===== src/rtl/dl_seq_pkg.sv =====
// Shared types and constants for the DL bus sequencer.
// State encoding, requester slots and hold counter width.
package dl_seq_pkg;

    typedef enum logic [1:0] {
        IDLE  = 2'd0,
        PRE   = 2'd1,
        DRIVE = 2'd2,
        DONE  = 2'd3
    } state_t;

    localparam int REQ_RES = 0;
    localparam int REQ_DV  = 1;
    localparam int REQ_RD  = 2;
    localparam int REQ_WR  = 3;

    localparam int HOLD_W = 3;

    // Slot index of a one-hot requester vector.
    function automatic logic [1:0] idx_of(input logic [3:0] oh);
        logic [1:0] r;
        r = '0;
        for (int i = 0; i < 4; i++) begin
            if (oh[i]) r = 2'(i);
        end
        return r;
    endfunction

endpackage


===== src/rtl/rr_arbiter4.sv =====
// Four-way round-robin pick.
// Search starts at the pointer slot and wraps; result is one-hot.
module rr_arbiter4
    import dl_seq_pkg::*;
(
    input  logic [3:0] req,
    input  logic [1:0] ptr,
    output logic [3:0] gnt
);

    logic [1:0] idx;
    logic       found;

    // First requesting slot at or after the pointer wins.
    always_comb begin
        gnt   = '0;
        found = 1'b0;
        idx   = ptr;
        for (int i = 0; i < 4; i++) begin
            idx = ptr + 2'(i);
            if (req[idx] && !found) begin
                gnt[idx] = 1'b1;
                found    = 1'b1;
            end
        end
    end

endmodule


===== src/rtl/dl_bus_sequencer.sv =====
// DL bus arbiter and precharge/drive/done sequencer.
// All outputs registered; Test1 kills external transfers.
module dl_bus_sequencer
    import dl_seq_pkg::*;
#(
    parameter int HOLD_CYCLES = 1
) (
    input  logic CLK,
    input  logic RESET,
    input  logic Test1,
    input  logic req_res,
    input  logic req_dv,
    input  logic req_rd,
    input  logic req_wr,
    input  logic wr_src,
    output logic gnt_res,
    output logic gnt_dv,
    output logic gnt_rd,
    output logic gnt_wr,
    output logic DL_Control2,
    output logic DataOut,
    output logic ext_drive,
    output logic dl_sample,
    output logic done,
    output logic abort,
    output logic busy
);

    state_t              state;
    logic [1:0]          ptr;
    logic [3:0]          gnt;
    logic [HOLD_W-1:0]   cnt;
    logic                wsrc_q;
    logic [3:0]          elig;
    logic [3:0]          cand;
    logic [3:0]          win;
    logic                ext_gnt;

    assign elig    = {req_wr & ~Test1, req_rd & ~Test1, req_dv, req_res};
    assign cand    = elig & ~gnt;
    assign ext_gnt = gnt[REQ_RD] | gnt[REQ_WR];

    assign gnt_res = gnt[REQ_RES];
    assign gnt_dv  = gnt[REQ_DV];
    assign gnt_rd  = gnt[REQ_RD];
    assign gnt_wr  = gnt[REQ_WR];

    rr_arbiter4 u_arb (
        .req (cand),
        .ptr (ptr),
        .gnt (win)
    );

    // Transfer sequencing, grant/pointer update and registered strobes.
    always_ff @(posedge CLK or posedge RESET) begin
        if (RESET) begin
            state       <= IDLE;
            ptr         <= '0;
            gnt         <= '0;
            cnt         <= '0;
            wsrc_q      <= 1'b0;
            DL_Control2 <= 1'b0;
            DataOut     <= 1'b0;
            ext_drive   <= 1'b0;
            dl_sample   <= 1'b0;
            done        <= 1'b0;
            abort       <= 1'b0;
            busy        <= 1'b0;
        end else begin
            done      <= 1'b0;
            dl_sample <= 1'b0;
            abort     <= 1'b0;
            unique case (state)
                IDLE, DONE: begin
                    if (|win) begin
                        gnt   <= win;
                        state <= PRE;
                        busy  <= 1'b1;
                        ptr   <= idx_of(win) + 2'd1;
                        if (win[REQ_WR]) wsrc_q <= wr_src;
                    end else begin
                        gnt   <= '0;
                        state <= IDLE;
                        busy  <= 1'b0;
                    end
                end
                PRE: begin
                    if (ext_gnt && Test1) begin
                        gnt   <= '0;
                        state <= IDLE;
                        busy  <= 1'b0;
                        abort <= 1'b1;
                    end else begin
                        state       <= DRIVE;
                        cnt         <= HOLD_W'(HOLD_CYCLES - 1);
                        DL_Control2 <= gnt[REQ_RES] | (gnt[REQ_WR] & ~wsrc_q);
                        DataOut     <= gnt[REQ_DV] | (gnt[REQ_WR] & wsrc_q);
                        ext_drive   <= gnt[REQ_WR];
                    end
                end
                DRIVE: begin
                    if (ext_gnt && Test1) begin
                        gnt         <= '0;
                        state       <= IDLE;
                        busy        <= 1'b0;
                        abort       <= 1'b1;
                        DL_Control2 <= 1'b0;
                        DataOut     <= 1'b0;
                        ext_drive   <= 1'b0;
                    end else if (cnt == '0) begin
                        state       <= DONE;
                        done        <= 1'b1;
                        dl_sample   <= ~gnt[REQ_WR];
                        DL_Control2 <= 1'b0;
                        DataOut     <= 1'b0;
                        ext_drive   <= 1'b0;
                    end else begin
                        cnt <= cnt - 1'b1;
                    end
                end
                default: state <= IDLE;
            endcase
        end
    end

endmodule


===== config.mk =====
export PLATFORM = ihp-sg13g2
export DESIGN_NAME = dl_bus_sequencer
export DESIGN_NICKNAME = d
export VERILOG_FILES = /design/src/rtl/dl_seq_pkg.sv /design/src/rtl/rr_arbiter4.sv /design/src/rtl/dl_bus_sequencer.sv
export SDC_FILE = /design/constraint.sdc
export NUM_CORES = 1
export LEC_CHECK = 0
export ABC_AREA = 1
export BUFFER_PORTS_ARGS = -buffer_cell sg13g2_buf_4
export CORE_AREA = 20 20 83 86
export DETAILED_ROUTE_END_ITERATION = 10
export DIE_AREA = 0 0 103 106
export PLACE_DENSITY_LB_ADDON = 0.12
export SLEW_MARGIN = 10
export SYNTH_ARGS = -nofsm -noshare
export SYNTH_HDL_FRONTEND = slang
export SYNTH_SLANG_ARGS = --single-unit

===== constraint.sdc =====
create_clock -name CLK -period 1.8 [get_ports CLK]
set_input_delay 0.45 -clock CLK [delete_from_list [all_inputs] [get_ports CLK]]
set_output_delay 0.45 -clock CLK [all_outputs]
set_load 0.05 [all_outputs]

===== ihp-sg13g2_excerpts/config.mk =====
# Some lines of ihp-sg13g2/config.mk
# The design's config.mk overrides what is set with ?=.
export DONT_USE_CELLS += \
sg13g2_lgcp_1 \
sg13g2_sighold \
sg13g2_slgcp_1 \
sg13g2_dfrbp_2
export MIN_ROUTING_LAYER    ?= Metal2
export MAX_ROUTING_LAYER    ?= Metal5

===== ihp-sg13g2_excerpts/tech.lef =====
# Some lines of ihp-sg13g2/lef/sg13g2_tech.lef
LAYER Metal2
  TYPE ROUTING ;
  DIRECTION VERTICAL ;
  PITCH 0.48 ;
  WIDTH 0.20 ;
END Metal2
LAYER Metal3
  TYPE ROUTING ;
  DIRECTION HORIZONTAL ;
  PITCH 0.42 ;
  WIDTH 0.20 ;
END Metal3
LAYER Metal4
  TYPE ROUTING ;
  DIRECTION VERTICAL ;
  PITCH 0.48 ;
  WIDTH 0.20 ;
END Metal4
LAYER Metal5
  TYPE ROUTING ;
  DIRECTION HORIZONTAL ;
  PITCH 0.42 ;
  WIDTH 0.20 ;
END Metal5
# Some lines of ihp-sg13g2/lef/sg13g2_stdcell.lef
SITE CoreSite
  CLASS CORE ;
  SIZE 0.48 BY 3.78 ;
END CoreSite

===== ihp-sg13g2_excerpts/setRC.tcl =====
# Some lines of ihp-sg13g2/setRC.tcl
# Resistance in kohm and capacitance in pF, per um of wire. Final timing uses extracted values instead.
set_layer_rc -layer Metal2 -resistance 2.53519E-03 -capacitance 1.69121E-04
set_layer_rc -layer Metal3 -resistance 1.54329E-03 -capacitance 1.82832E-04
set_layer_rc -layer Metal4 -resistance 6.31424E-04 -capacitance 1.66454E-04
set_layer_rc -layer Metal5 -resistance 6.84051E-04 -capacitance 8.57431E-05
set_wire_rc -signal -resistance 2.07259E-03 -capacitance 1.73072E-04
set_wire_rc -clock -resistance 2.48603E-03 -capacitance 1.44812E-04

===== ihp-sg13g2_excerpts/cells.lib =====
/* An excerpt, not the whole library; the values are those that the flow read. It holds, for a
   selection of cell families, the type with the most total area after synthesis of the first run.
   Some cells of the worst setup path after layout of the first run are included. Some of that
   path's arcs have their delay table, with only the index points near the path's slews and loads.
   Everything else is left out. */
/* ihp-sg13g2/lib/sg13g2_stdcell_typ_1p20V_25C.lib */
library (sg13g2_stdcell_typ_1p20V_25C) {
  delay_model : table_lookup;
  capacitive_load_unit (1,pf);
  leakage_power_unit : "1pW";
  time_unit : "1ns";
  voltage_unit : "1V";
  nom_temperature : 25;
  nom_voltage : 1.2;
  operating_conditions (sg13g2_stdcell_typ_1p20V_25C) {
    process : 1;
    temperature : 25;
    voltage : 1.2;
  }
  lu_table_template (TIMING_DELAY_7x7ds1) {
    variable_1 : input_net_transition;
    variable_2 : total_output_net_capacitance;
  }
  cell (sg13g2_a21oi_1) {
    area : 9.072;
    pin (Y) {
      direction : "output";
      function : "!((A1*A2)+B1)";
      timing () {
        related_pin : "A1";
        timing_sense : negative_unate;
        timing_type : combinational;
        cell_rise (TIMING_DELAY_7x7ds1) {
          index_1 ("0.0186, 0.0966");
          index_2 ("0.001, 0.0234, 0.039");
          values ( \
            "0.0469102, 0.178703, 0.268736", \
            "0.0726478, 0.211162, 0.301619" \
          );
        }
      }
    }
    pin (A1) {
      direction : "input";
      capacitance : 0.00301392;
      rise_capacitance : 0.00298592;
      fall_capacitance : 0.00304192;
    }
    pin (A2) {
      direction : "input";
      capacitance : 0.00304949;
      rise_capacitance : 0.00309582;
      fall_capacitance : 0.00300316;
    }
    pin (B1) {
      direction : "input";
      capacitance : 0.00287829;
      rise_capacitance : 0.0029488;
      fall_capacitance : 0.00280779;
    }
  }
  cell (sg13g2_dfrbpq_1) {
    area : 48.9888;
    cell_leakage_power : 510.516;
    pin (Q) {
      direction : "output";
      function : "IQ";
      timing () {
        related_pin : "CLK";
        timing_sense : non_unate;
        timing_type : rising_edge;
        cell_rise (TIMING_DELAY_7x7ds1) {
          index_1 ("0.0186, 0.0966, 0.174");
          index_2 ("0.0234, 0.039, 0.0648");
          values ( \
            "0.221556, 0.264872, 0.336742", \
            "0.259702, 0.303134, 0.374646", \
            "0.28525, 0.328671, 0.400172" \
          );
        }
      }
    }
    pin (CLK) {
      direction : "input";
      capacitance : 0.00276968;
      rise_capacitance : 0.00296935;
      fall_capacitance : 0.00253673;
    }
    pin (D) {
      direction : "input";
      capacitance : 0.00141962;
      rise_capacitance : 0.00140953;
      fall_capacitance : 0.00142972;
    }
    pin (RESET_B) {
      direction : "input";
      capacitance : 0.00508666;
      rise_capacitance : 0.00509659;
      fall_capacitance : 0.00507838;
    }
    ff (IQ,IQN) {
      clear : "RESET_B'";
      clocked_on : "CLK";
      next_state : "D";
    }
  }
  cell (sg13g2_inv_2) {
    area : 7.2576;
    pin (Y) {
      direction : "output";
      function : "!(A)";
      timing () {
        related_pin : "A";
        timing_sense : negative_unate;
        timing_type : combinational;
        cell_rise (TIMING_DELAY_7x7ds1) {
          index_1 ("0.0186, 0.0966");
          index_2 ("0.001, 0.0468");
          values ( \
            "0.0178818, 0.0843021", \
            "0.0336635, 0.126716" \
          );
        }
      }
    }
    pin (A) {
      direction : "input";
      capacitance : 0.00567488;
      rise_capacitance : 0.0057764;
      fall_capacitance : 0.00557335;
    }
  }
  cell (sg13g2_nand2_1) {
    area : 7.2576;
    pin (Y) {
      direction : "output";
      function : "!(A*B)";
      timing () {
        related_pin : "A";
        timing_sense : negative_unate;
        timing_type : combinational;
        cell_fall (TIMING_DELAY_7x7ds1) {
          index_1 ("0.0186, 0.0966");
          index_2 ("0.001, 0.0234");
          values ( \
            "0.0301493, 0.124142", \
            "0.0529312, 0.165599" \
          );
        }
      }
    }
    pin (A) {
      direction : "input";
      capacitance : 0.00288593;
      rise_capacitance : 0.00292764;
      fall_capacitance : 0.00284422;
    }
    pin (B) {
      direction : "input";
      capacitance : 0.00297812;
      rise_capacitance : 0.00309603;
      fall_capacitance : 0.0028602;
    }
  }
  cell (sg13g2_nand3_1) {
    area : 9.072;
    cell_leakage_power : 87.1848;
    pin (Y) {
      direction : "output";
      function : "!(A*B*C)";
    }
    pin (A) {
      direction : "input";
      capacitance : 0.00287977;
      rise_capacitance : 0.00291574;
      fall_capacitance : 0.0028438;
    }
    pin (B) {
      direction : "input";
      capacitance : 0.00300949;
      rise_capacitance : 0.00311491;
      fall_capacitance : 0.00290407;
    }
    pin (C) {
      direction : "input";
      capacitance : 0.00297917;
      rise_capacitance : 0.00310025;
      fall_capacitance : 0.00285809;
    }
  }
  cell (sg13g2_nor2_1) {
    area : 7.2576;
    cell_leakage_power : 82.9235;
    pin (Y) {
      direction : "output";
      function : "!(A+B)";
    }
    pin (A) {
      direction : "input";
      capacitance : 0.00304068;
      rise_capacitance : 0.00301218;
      fall_capacitance : 0.00306918;
    }
    pin (B) {
      direction : "input";
      capacitance : 0.00291906;
      rise_capacitance : 0.00299277;
      fall_capacitance : 0.00284534;
    }
  }
  cell (sg13g2_nor2_2) {
    area : 10.8864;
    pin (Y) {
      direction : "output";
      function : "!(A+B)";
      timing () {
        related_pin : "B";
        timing_sense : negative_unate;
        timing_type : combinational;
        cell_fall (TIMING_DELAY_7x7ds1) {
          index_1 ("0.0186, 0.0966, 0.174");
          index_2 ("0.001, 0.0234");
          values ( \
            "0.0197571, 0.0476104", \
            "0.0386333, 0.0870498", \
            "0.0485818, 0.112864" \
          );
        }
      }
    }
    pin (A) {
      direction : "input";
      capacitance : 0.00580332;
      rise_capacitance : 0.0057576;
      fall_capacitance : 0.00584904;
    }
    pin (B) {
      direction : "input";
      capacitance : 0.00560432;
      rise_capacitance : 0.00575112;
      fall_capacitance : 0.00545751;
    }
  }
}

; ---- The excerpt's cells in the synthesized netlist of the first run
[synth_cell_usage]
columns = cell, n, area_um2
row1 = dfrbpq_1, 19, 930.8
row2 = nand3_1, 23, 208.7
row3 = nand2_1, 26, 188.7
row4 = nor2_1, 19, 137.9
row5 = a21oi_1, 9, 81.6
row6 = nor2_2, 7, 76.2
row7 = inv_2, 3, 21.8
row8 = types not in the excerpt (11), 47, 424.6
row9 = all cells, 153, 2070.2

; ---- Cell delays on the worst setup path of the routed design of the first run
; Loads are pin plus wire capacitance. Wire resistance can move a delay away from a plain table lookup.
[layout_path_start]
path_type = register to register
launch_clock_arrival_ns = 0.1874
[layout_path_arcs]
columns = cell, pins, edge_in_out, wire_delay_in_ns, in_slew_ns, load_pF, cell_delay_ns, out_arrival_ns
row1 = dfrbpq_1, CLK to Q, rise to rise, 0.0000, 0.0535, 0.0636, 0.3486, 0.5361
row2 = inv_8, A to Y, rise to fall, 0.0028, 0.2614, 0.0299, 0.0650, 0.6039
row3 = nor2_2, B to Y, fall to rise, 0.0005, 0.0494, 0.0202, 0.1020, 0.7064
row4 = nor2_2, B to Y, rise to fall, 0.0001, 0.1087, 0.0177, 0.0779, 0.7844
row5 = inv_2, A to Y, fall to rise, 0.0002, 0.0546, 0.0072, 0.0358, 0.8204
row6 = nand3_1, B to Y, rise to fall, 0.0000, 0.0280, 0.0041, 0.0751, 0.8956
row7 = nand2_1, A to Y, fall to rise, 0.0000, 0.0641, 0.0116, 0.0711, 0.9667
row8 = nor2_1, A to Y, rise to fall, 0.0001, 0.0653, 0.0083, 0.0615, 1.0284
row9 = a21oi_1, A1 to Y, fall to rise, 0.0001, 0.0431, 0.0058, 0.0839, 1.1123
row10 = nand3_1, A to Y, rise to fall, 0.0001, 0.0766, 0.0127, 0.1382, 1.2506
row11 = nor2_1, A to Y, fall to rise, 0.0001, 0.1292, 0.0064, 0.1059, 1.3567
row12 = nand2_2, B to Y, rise to fall, 0.0000, 0.0833, 0.0127, 0.0814, 1.4380
row13 = nand2_2, A to Y, fall to rise, 0.0002, 0.0570, 0.0165, 0.0559, 1.4941
row14 = nand2_1, A to Y, rise to fall, 0.0001, 0.0594, 0.0055, 0.0631, 1.5573
row15 = nand2_1, A to Y, fall to rise, 0.0001, 0.0615, 0.0019, 0.0374, 1.5947
[layout_path_end]
t_arrival_ns = 1.5947
required_time_ns = 1.8768
setup_slack_ns = 0.2821

==> flow_metrics.py, run 1 <==
metrics = {
    "run_status": {
        "run_status": "completed",
    },
    "route": {
        "vias": 1070,
        "wl_um": 3760,
        "drtPass1Iterations": 4,
        "drtIter0Drc": 66,
        "ant_nets": 0,
        "vias_per_cell": 5.94,
        "post-route-drc-count": 0,
        "avgRoutedWirePerCell_um": 20.9,
    },
    "die": {
        "rows": 16,
        "core_sq_mm": 0.00377,
        "die_w_um": 103,
        "ios": 19,
        "nWellTaps": 0,
        "start_util": 0.549,
        "die_y_um": 106,
        "dieArea_sq_mm": 0.0109,
    },
    "worst_setup_path": {
        "arrival_ns": 1.59,
        "crit_path_frequent_cell": "nand2_1",
        "crit_buf_inv": 2,
        "cp_max_fo": 8,
        "crit_type": "reg2reg",
        "critPathTopFamily": "simple AND/OR/NAND/NOR gates",
        "crit_slowest_cell": "dfrbpq_1",
        "worstPathRequired_ns": 1.88,
        "cp_cell_sequence": "inv_8 -> nor2_2 -> nor2_2 -> inv_2 -> nand3_1 -> nand2_1 -> nor2_1 -> a21oi_1 -> nand3_1 -> nor2_1 -> nand2_2 -> nand2_2 -> nand2_1 -> nand2_1",
        "critPathMaxStageDelay_ns": 0.35,
        "startpoint_type": "flip-flop",
        "cp-end-kind": "flip-flop",
    },
    "global_routing": {
        "grt_max_degree": 9,
        "grt_use_metal2": 0.142,
        "grt_pass1_vias": 1031,
        "use_metal4": 0.00506,
        "use_metal3": 0.0718,
        "grt_pass1_wl_um": 6070,
        "grt_overflow": 0,
        "busiest_layer": "Metal2",
        "track_usage": 0.0518,
        "antenna_found_initial": 0,
    },
    "sta": {
        "grt_setup_unrepaired": "false",
        "drv_fanout": 0,
        "maxSlewHeadroom": 0.896,
        "hold_viol": 0,
        "skew_ns": 0.00437,
        "layout_worst_path_cycle_share": 0.843,
        "fin_tns_setup_ns": 0,
        "setup_viol": 0,
        "tightest_slew_ns": 0.261,
        "clock.fmax_mhz": 659,
        "fin_crit_ns": 1.52,
        "drv_slew": 0,
    },
    "layout": {
        "fin_util": 0.627,
        "drive_above_1_share": 0.222,
        "area_delta_synth_final_pct": 14.3,
        "layout_commonest_cell": "nand2_1",
        "antenna_cells": 0,
        "design_area_sq_mm": 0.00237,
        "final_cells": 180,
        "fin_nets": 189,
        "most-common-layout-cells": "nand2_1, nand3_1, inv_1, dfrbpq_1, nor2_1",
    },
    "power_and_ir_drop": {
        "vdd_ir_drop_max_mv": 7.29,
        "powerDensity_mw_per_mm2": 908,
        "p_total_w": 0.00215,
        "p_leak_nw": 101,
    },
    "place": {
        "placed_area_sq_mm": 0.00232,
        "hpwlAfterDp_um": 3020,
        "port_buffers": 18,
        "gp_congestion": 0.524,
        "place_inst": 174,
    },
    "clock_network": {
        "clock_latency_ns": 0.19,
        "htree_levels": 2,
        "clk_pin_slew_ns": 0.06,
        "hold_buffers": 0,
        "cts_tree": "done",
        "clk_path_buf_depth": 2,
        "cts-resized-gates": 0,
        "cts_buffers": 5,
        "root_buffer": "buf_2",
        "cts_sinks": 19,
        "cts_setup_buffers": 0,
    },
    "synthesis": {
        "yosysTopAreaCell": "dfrbpq_1",
        "syn_inst": 153,
        "synth_seq_cells": 19,
        "synth-seq-area-share": 0.450,
        "avgSynthCellArea_sq_um": 13.5,
        "synth_area_sq_mm": 0.00207,
        "syn-num-nets": 161,
        "synth_top_area_frac": 0.450,
        "synth.area.top_cells": "dfrbpq_1, nand3_1, nand2_1, nor2_1, o21ai_1",
        "synth_cell_type_count": 18,
        "yosysWarnings": 1,
    },
    "hold_path": {
        "hold_path.class": "reg2reg",
    },
    "job": {
        "maxCapViolCount": 0,
    },
}
[sequential cells by signal (all words and copies together), names as in the netlist]
register,count
cnt,3
ptr,2
gnt,4
wsrc_q,1
busy,1
state,2
ext_drive,1
abort,1
dl_sample,1
DL_Control2,1
DataOut,1
done,1
[synthesized netlist by cell type]
master,n
nand2_1,26
inv_1,20
dfrbpq_1,19
nand2_2,4
inv_8,1
a21oi_2,2
nor3_1,1
buf_16,1
nand3_1,23
nor2b_1,1
nand2b_1,1
and3_1,1
nor2_1,19
o21ai_1,14
inv_2,3
a21oi_1,9
a21o_1,1
nor2_2,7
[where the power goes]
part           switching (W)  total, W  internal (W)
clock network      0.0000846  0.000141     0.0000567
logic               0.000734   0.00110      0.000363
registers          0.0000885  0.000911      0.000822
[logic make-up after synthesis]
group | Yosys count | synth area share
simple gates | 83 | 0.336
buf+inv | 25 | 0.0938
flops | 19 | 0.450
compound gates | 26 | 0.121
[worst register-to-register path, delay by kind of cell (launching register included)]
family                 cells  stage delay (ns)
and+or+nand+nor           11             0.88
DFF                        1             0.35
buffers and inverters      2             0.11
AOI/OAI and AO/OA          1             0.08
[final timing paths]
| check | start | endpoint | slack (ns) | cells after the start |
|---|---|---|---|---|
| min reg2reg | wsrc_q | DL_Control2 | 0.28 | 1 |
| max reg2reg | ptr[0] | ptr[1] | 0.28 | 14 |
| max | ptr[0] | ptr[1] | 0.28 | 14 |
| min | wsrc_q | DL_Control2 | 0.28 | 1 |
| max in group asynchronous | RESET | ext_drive | 0.97 | 3 |
| min in group asynchronous | RESET | dl_sample | 0.53 | 2 |
[layout make-up]
class | instances | area, sq um
Multi-Input combinational cell | 109 | 945
Inverter | 24 | 149
Clock buffer | 5 | 45.4
Fill cell | 207 | 1410
Sequential cell | 19 | 931
Timing Repair Buffer | 22 | 290
Clock inverter | 1 | 5.44
[per-stage QoR]
step           hold slack (ns)  setup slack [ns]
3_3_place_gp             0.257             0.217
3_5_place_dp             0.267             0.144
6_report                 0.281             0.282
5_1_grt                  0.298             0.138
4_1_cts                  0.283             0.300
2_1_floorplan            0.246             0.397
[routing by layer]
layer	vias up	routed length [um]
Metal5	-	0
Metal4	0	203
Metal3	39	1490
Metal2	468	2070
Metal1	563	-
Note: power is estimated with default switching activity, not from simulation.
==> run 2, diff against run 1 <==
Settings changed: CORE_AREA 20 20 83 86 to not set, CORE_MARGIN set to 20, CORE_UTILIZATION set to 51, DIE_AREA 0 0 103 106 to not set.
Clock period 1.8 ns to 1.22 ns, I/O delays scaled along.
==> run 2 against run 1 <==
- the flow now finishes with violations (setup timing)
- critical path depth down 2
- cell count is 17% higher
- register-to-register slack lost 0.42 ns
- global-route usage increased by 0.45 points
- sequential cell count unchanged
- clock power increased by 72%
- largest cell class unchanged
==> flow_metrics.py, run 2 (synthesis results as in run 1) <==
metrics = {
    "clock_network": {
        "hold_buffers": 0,
        "cts_tree": "done",
        "clock_latency_ns": 0.19,
        "cts_sinks": 19,
        "cts_buffers": 5,
        "root_buffer": "buf_2",
        "clk_pin_slew_ns": 0.06,
        "clk_path_buf_depth": 2,
        "htree_levels": 2,
    },
    "route": {
        "post-route-drc-count": 0,
        "vias": 1194,
        "ant_nets": 0,
        "vias_per_cell": 5.69,
        "avgRoutedWirePerCell_um": 19.3,
        "drtPass1Iterations": 4,
        "drtIter0Drc": 78,
        "wl_um": 4050,
    },
    "hold_path": {
        "hold_path.class": "reg2reg",
        "holdCritStartpoint": "cnt[2]",
        "hold_path_end": "cnt[2]",
        "holdPathStages": 2,
    },
    "sta": {
        "clock.fmax_mhz": 736,
        "grt_setup_unrepaired": "true",
        "skew_ns": 0.00746,
        "fin_crit_ns": 1.36,
        "drv_fanout": 0,
        "maxSlewHeadroom": 0.932,
        "timing.final.ws_setup_ns": -0.139,
        "tightest_slew_ns": 0.171,
        "layout_worst_path_cycle_share": 1.11,
        "fin_tns_setup_ns": -0.629,
        "setup_viol": 7,
        "hold_viol": 0,
        "drv_slew": 0,
    },
    "layout": {
        "fin_nets": 217,
        "num-fill-cells": 203,
        "antenna_cells": 0,
        "layout_commonest_cell": "buf_1",
        "largest_reg_flops": 4,
        "design_area_sq_mm": 0.00269,
        "largest-register": "gnt",
        "area_delta_synth_final_pct": 29.7,
        "drive_above_1_share": 0.314,
        "fin_util": 0.701,
        "reg_top3": "gnt (4), cnt (3)",
        "most-common-layout-cells": "buf_1, nand3_1, inv_1, nand2_1, buf_4",
    },
    "run_status": {
        "violations": "setup timing",
        "run_status": "finished with violations",
    },
    "worst_setup_path": {
        "worstPathRequired_ns": 1.30,
        "cp-end-kind": "flip-flop",
        "cp_max_fo": 8,
        "arrival_ns": 1.44,
        "reg2reg_slack_ns": -0.14,
        "crit_type": "reg2reg",
        "ff2ff_path_depth": 12,
        "startpoint_type": "flip-flop",
        "r2r_end": "wsrc_q",
        "worstReg2RegStart": "ptr[0]",
    },
    "job": {
        "maxCapViolCount": 0,
    },
    "power_and_ir_drop": {
        "p_leak_nw": 88.9,
        "powerDensity_mw_per_mm2": 1330,
        "vdd_ir_drop_max_mv": 7.22,
    },
    "die": {
        "ios": 19,
        "die_y_um": 104,
        "rows": 16,
        "nWellTaps": 0,
        "dieArea_sq_mm": 0.0108,
        "die_w_um": 104,
        "core_sq_mm": 0.00383,
        "start_util": 0.540,
    },
    "global_routing": {
        "grt_pass1_vias": 1189,
        "track_usage": 0.0563,
        "grt_pass1_wl_um": 6710,
        "antenna_found_initial": 0,
        "grt_max_degree": 9,
        "grt_overflow": 0,
    },
    "place": {
        "dpl_worst_slack_ns": -0.231,
        "gp_congestion": 0.516,
        "placed_area_sq_mm": 0.00253,
        "port_buffers": 18,
        "hpwlAfterDp_um": 3240,
    },
}
[run 2: area by class of cell]
type / instances / area, sq um / area share
Multi-Input combinational cell: 109 / 1000 / 0.372
Clock inverter: 1 / 5.44 / 0.00203
Clock buffer: 7 / 59.9 / 0.0223
Timing Repair Buffer: 50 / 517 / 0.193
Inverter: 24 / 163 / 0.0608
Sequential cell: 19 / 940 / 0.350
[run 2: routing by layer]
layer	share of wire	vias to the layer above	GRT usage	routed length, um
Metal5	0	-	0	0
Metal3	0.45	42	0.0912	1810
Metal4	0.053	0	0.00550	213
Metal2	0.50	529	0.135	2030
Metal1	-	623	-	-
[run 2: power by group]
| group | switching (W) | internal (W) |
|---|---|---|
| logic | 0.00128 | 0.000742 |
| registers | 0.0000845 | 0.00122 |
| clock network | 0.000140 | 0.000102 |
| total | 0.00151 | 0.00207 |
[run 2: what timing repair did]
action | in CTS | in global routing
endpoints found under the setup margin | 8 | 9
pin swaps | 8 | 12
cloned | 0 | 0
resized for setup | 2 | 15
setup buffers | 2 | 2
[run 2: how the worst max path moves through the flow]
stage	startpoint	end
global placement	Test1	ptr[1]
global route	ptr[0]	wsrc_q
finish	ptr[0]	wsrc_q
floorplan	Test1	ptr[1]
CTS	ptr[0]	ptr[1]
detailed placement	Test1	wsrc_q
[run 2: stage by stage]
step           std cells  total power [W]  hold WS [ns]
2_1_floorplan        153          0.00259         0.246
3_3_place_gp         198          0.00309         0.258
3_5_place_dp         198          0.00316         0.263
4_1_cts              208          0.00344         0.279
5_1_grt              210          0.00383         0.274
6_report             210          0.00357         0.274
[run 2: worst max-delay path, cell delays in order (launching register included)]
cell and delay [ns]:
dfrbpq_2 0.20, buf_8 0.09, buf_2 0.08, nand2_2 0.05, nand3_1 0.06, nand2_2 0.08
nor2_2 0.14, nand3_1 0.13, nand3_1 0.10, buf_1 0.10, nand2_2 0.10, nor2_2 0.08
a21oi_2 0.03
==> run 3, diff against run 2 <==
Settings changed: GPL_TIMING_DRIVEN set to 0.
==> run 3 against run 2 <==
- sequential cell count unchanged
- the flow still finishes with violations (setup timing)
- critical path depth increased by 3
- highest routed layer unchanged
- clock power down 5%
- combinational power rose by 3%
- worst setup slack gained 0.032 ns
- register-to-register slack better by 0.03 ns
- first-iteration DRC count increased by 59%
- clock skew increased by 0.0031 ns
==> flow_metrics.py, run 3 (synthesis results as in run 1) <==
metrics = {
    "sta": {
        "fin_tns_setup_ns": -0.529,
        "drv_slew": 0,
        "maxSlewHeadroom": 0.908,
        "layout_worst_path_cycle_share": 1.09,
        "clock.fmax_mhz": 753,
        "timing.final.ws_setup_ns": -0.107,
        "fin_crit_ns": 1.33,
        "drv_fanout": 0,
        "tightest_slew_ns": 0.230,
        "setup_viol": 8,
        "hold_viol": 0,
        "grt_setup_unrepaired": "true",
        "skew_ns": 0.0106,
    },
    "clock_network": {
        "clock_latency_ns": 0.18,
        "clk_pin_slew_ns": 0.06,
        "htree_levels": 2,
        "cts_sinks": 19,
        "cts_buffers": 5,
        "root_buffer": "buf_2",
        "clk_path_buf_depth": 2,
        "cts_tree": "done",
        "hold_buffers": 0,
    },
    "global_routing": {
        "grt_pass1_vias": 1203,
        "track_usage": 0.0565,
        "grt_max_degree": 9,
        "antenna_found_initial": 0,
        "grt_pass1_wl_um": 6870,
        "grt_overflow": 0,
    },
    "layout": {
        "fin_nets": 215,
        "most-common-layout-cells": "buf_1, nand3_1, nand2_1, buf_4, inv_1",
        "largest-register": "gnt",
        "area_delta_synth_final_pct": 30.5,
        "reg_top3": "gnt (4), cnt (3)",
        "largest_reg_flops": 4,
        "antenna_cells": 0,
        "layout_commonest_cell": "buf_1",
        "final_cells": 208,
        "drive_above_1_share": 0.327,
        "design_area_sq_mm": 0.00270,
    },
    "power_and_ir_drop": {
        "p_sw_w": 0.00152,
        "sequentialPowerShare": 0.362,
        "p_leak_nw": 88.5,
        "p_int_w": 0.00212,
        "p_total_w": 0.00364,
        "power.combinational.fraction": 0.575,
        "powerDensity_mw_per_mm2": 1350,
        "vdd_ir_drop_max_mv": 11.5,
        "clkPwrFrac": 0.063,
        "switching_share": 0.418,
    },
    "route": {
        "metal4_length_um": 144,
        "ant_nets": 0,
        "wl_um": 4190,
        "route.metal3.wl_um": 1910,
        "drt-metal2-wl_um": 2130,
        "drtPass1Iterations": 4,
        "post-route-drc-count": 0,
        "drtIter0Drc": 124,
        "vias": 1180,
        "avgRoutedWirePerCell_um": 20.2,
        "vias_per_cell": 5.67,
    },
    "worst_setup_path": {
        "crit_buf_inv": 3,
        "worstPathRequired_ns": 1.28,
        "crit_type": "reg2reg",
        "startpoint_type": "flip-flop",
        "arrival_ns": 1.39,
        "critPathTopFamily": "simple AND/OR/NAND/NOR gates",
        "crit_path_frequent_cell": "nand2_2",
        "cp-end-kind": "flip-flop",
        "cp_max_fo": 8,
        "ff2ff_path_depth": 15,
        "worstSetupPathDepth": 15,
        "critPathMaxStageDelay_ns": 0.22,
        "crit_slowest_cell": "dfrbpq_2",
        "cp_cell_sequence": "buf_16 -> inv_8 -> nor2_2 -> nor2_2 -> inv_2 -> nand3_1 -> nand2_2 -> o21ai_1 -> nand2_1 -> nand3_1 -> nor2_2 -> nand2_2 -> nand2_2 -> nand2_2 -> nand2_1",
    },
    "place": {
        "placed_area_sq_mm": 0.00239,
        "hpwlAfterDp_um": 3020,
        "place_inst": 176,
        "gp_congestion": 0.504,
        "port_buffers": 18,
    },
    "die": {
        "rows": 16,
        "die_w_um": 104,
        "nWellTaps": 0,
        "core_sq_mm": 0.00383,
        "dieArea_sq_mm": 0.0108,
        "ios": 19,
        "die_y_um": 104,
        "start_util": 0.540,
    },
    "hold_path": {
        "holdPathStages": 2,
        "hold_path.class": "reg2reg",
    },
    "run_status": {
        "run_status": "finished with violations",
        "violations": "setup timing",
    },
    "job": {
        "maxCapViolCount": 0,
    },
}
-- run 3: power by group through the flow --
| stage | logic [W] | clock network (W) | registers [W] |
|---|---|---|---|
| 3_3_place_gp | 0.00163 | 0 | 0.00133 |
| 6_report | 0.00209 | 0.000229 | 0.00132 |
| 5_1_grt | 0.00229 | 0.000258 | 0.00133 |
| 4_1_cts | 0.00190 | 0.000238 | 0.00132 |
| 3_5_place_dp | 0.00170 | 0 | 0.00134 |
| 2_1_floorplan | 0.00107 | 0 | 0.00152 |
-- run 3: worst reg2reg max path: cells and delay by family, from the launching register on --
kind            cells  stage delay [ns]
simple gates       11             0.75
flops               1             0.22
buf+inv             3             0.16
compound gates      1             0.10
-- run 3: path summary, 6_finish.rpt --
| path | from | end | slack [ns] |
|---|---|---|---|
| setup / recovery | ptr[0] | ptr[0] | -0.11 |
| hold / removal | cnt[2] | cnt[2] | 0.27 |
| setup reg to reg | ptr[0] | ptr[0] | -0.11 |
| hold reg to reg | cnt[2] | cnt[2] | 0.27 |
| max in group asynchronous | RESET | cnt[0] | 0.43 |
| min in group asynchronous | RESET | state[1] | 0.49 |
-- run 3: per-stage QoR --
stage / utilization / hold slack [ns] / setup WS (ns)
after floorplan: - / 0.246 / -0.0195
after global placement: 0.615 / 0.258 / -0.219
after detailed placement: 0.625 / 0.258 / -0.451
after CTS: 0.680 / 0.276 / -0.0888
after global routing: 0.705 / 0.265 / -0.227
final: 0.705 / 0.275 / -0.107
-- run 3: metal layers --
layer / track usage / share of wire / vias up
Metal2: 0.136 / 0.51 / 531
Metal5: 0 / 0 / -
Metal3: 0.0953 / 0.46 / 36
Metal4: 0 / 0.034 / 0
Metal1: - / - / 613
-- run 3: area by class of cell --
class	instances	area, sq um
Sequential cell	19	942
Clock inverter	1	5.44
Fill cell	199	1130
Timing Repair Buffer	48	526
Multi-Input combinational cell	109	996
Clock buffer	7	59.9
Inverter	24	172
-- run 3: timing repair --
item                                    CTS  global route
gates resized for setup                  18             8
setup buffers                            17             9
endpoints found under the setup margin   14            12
pin swaps                                20            12
gates cloned                              0             0
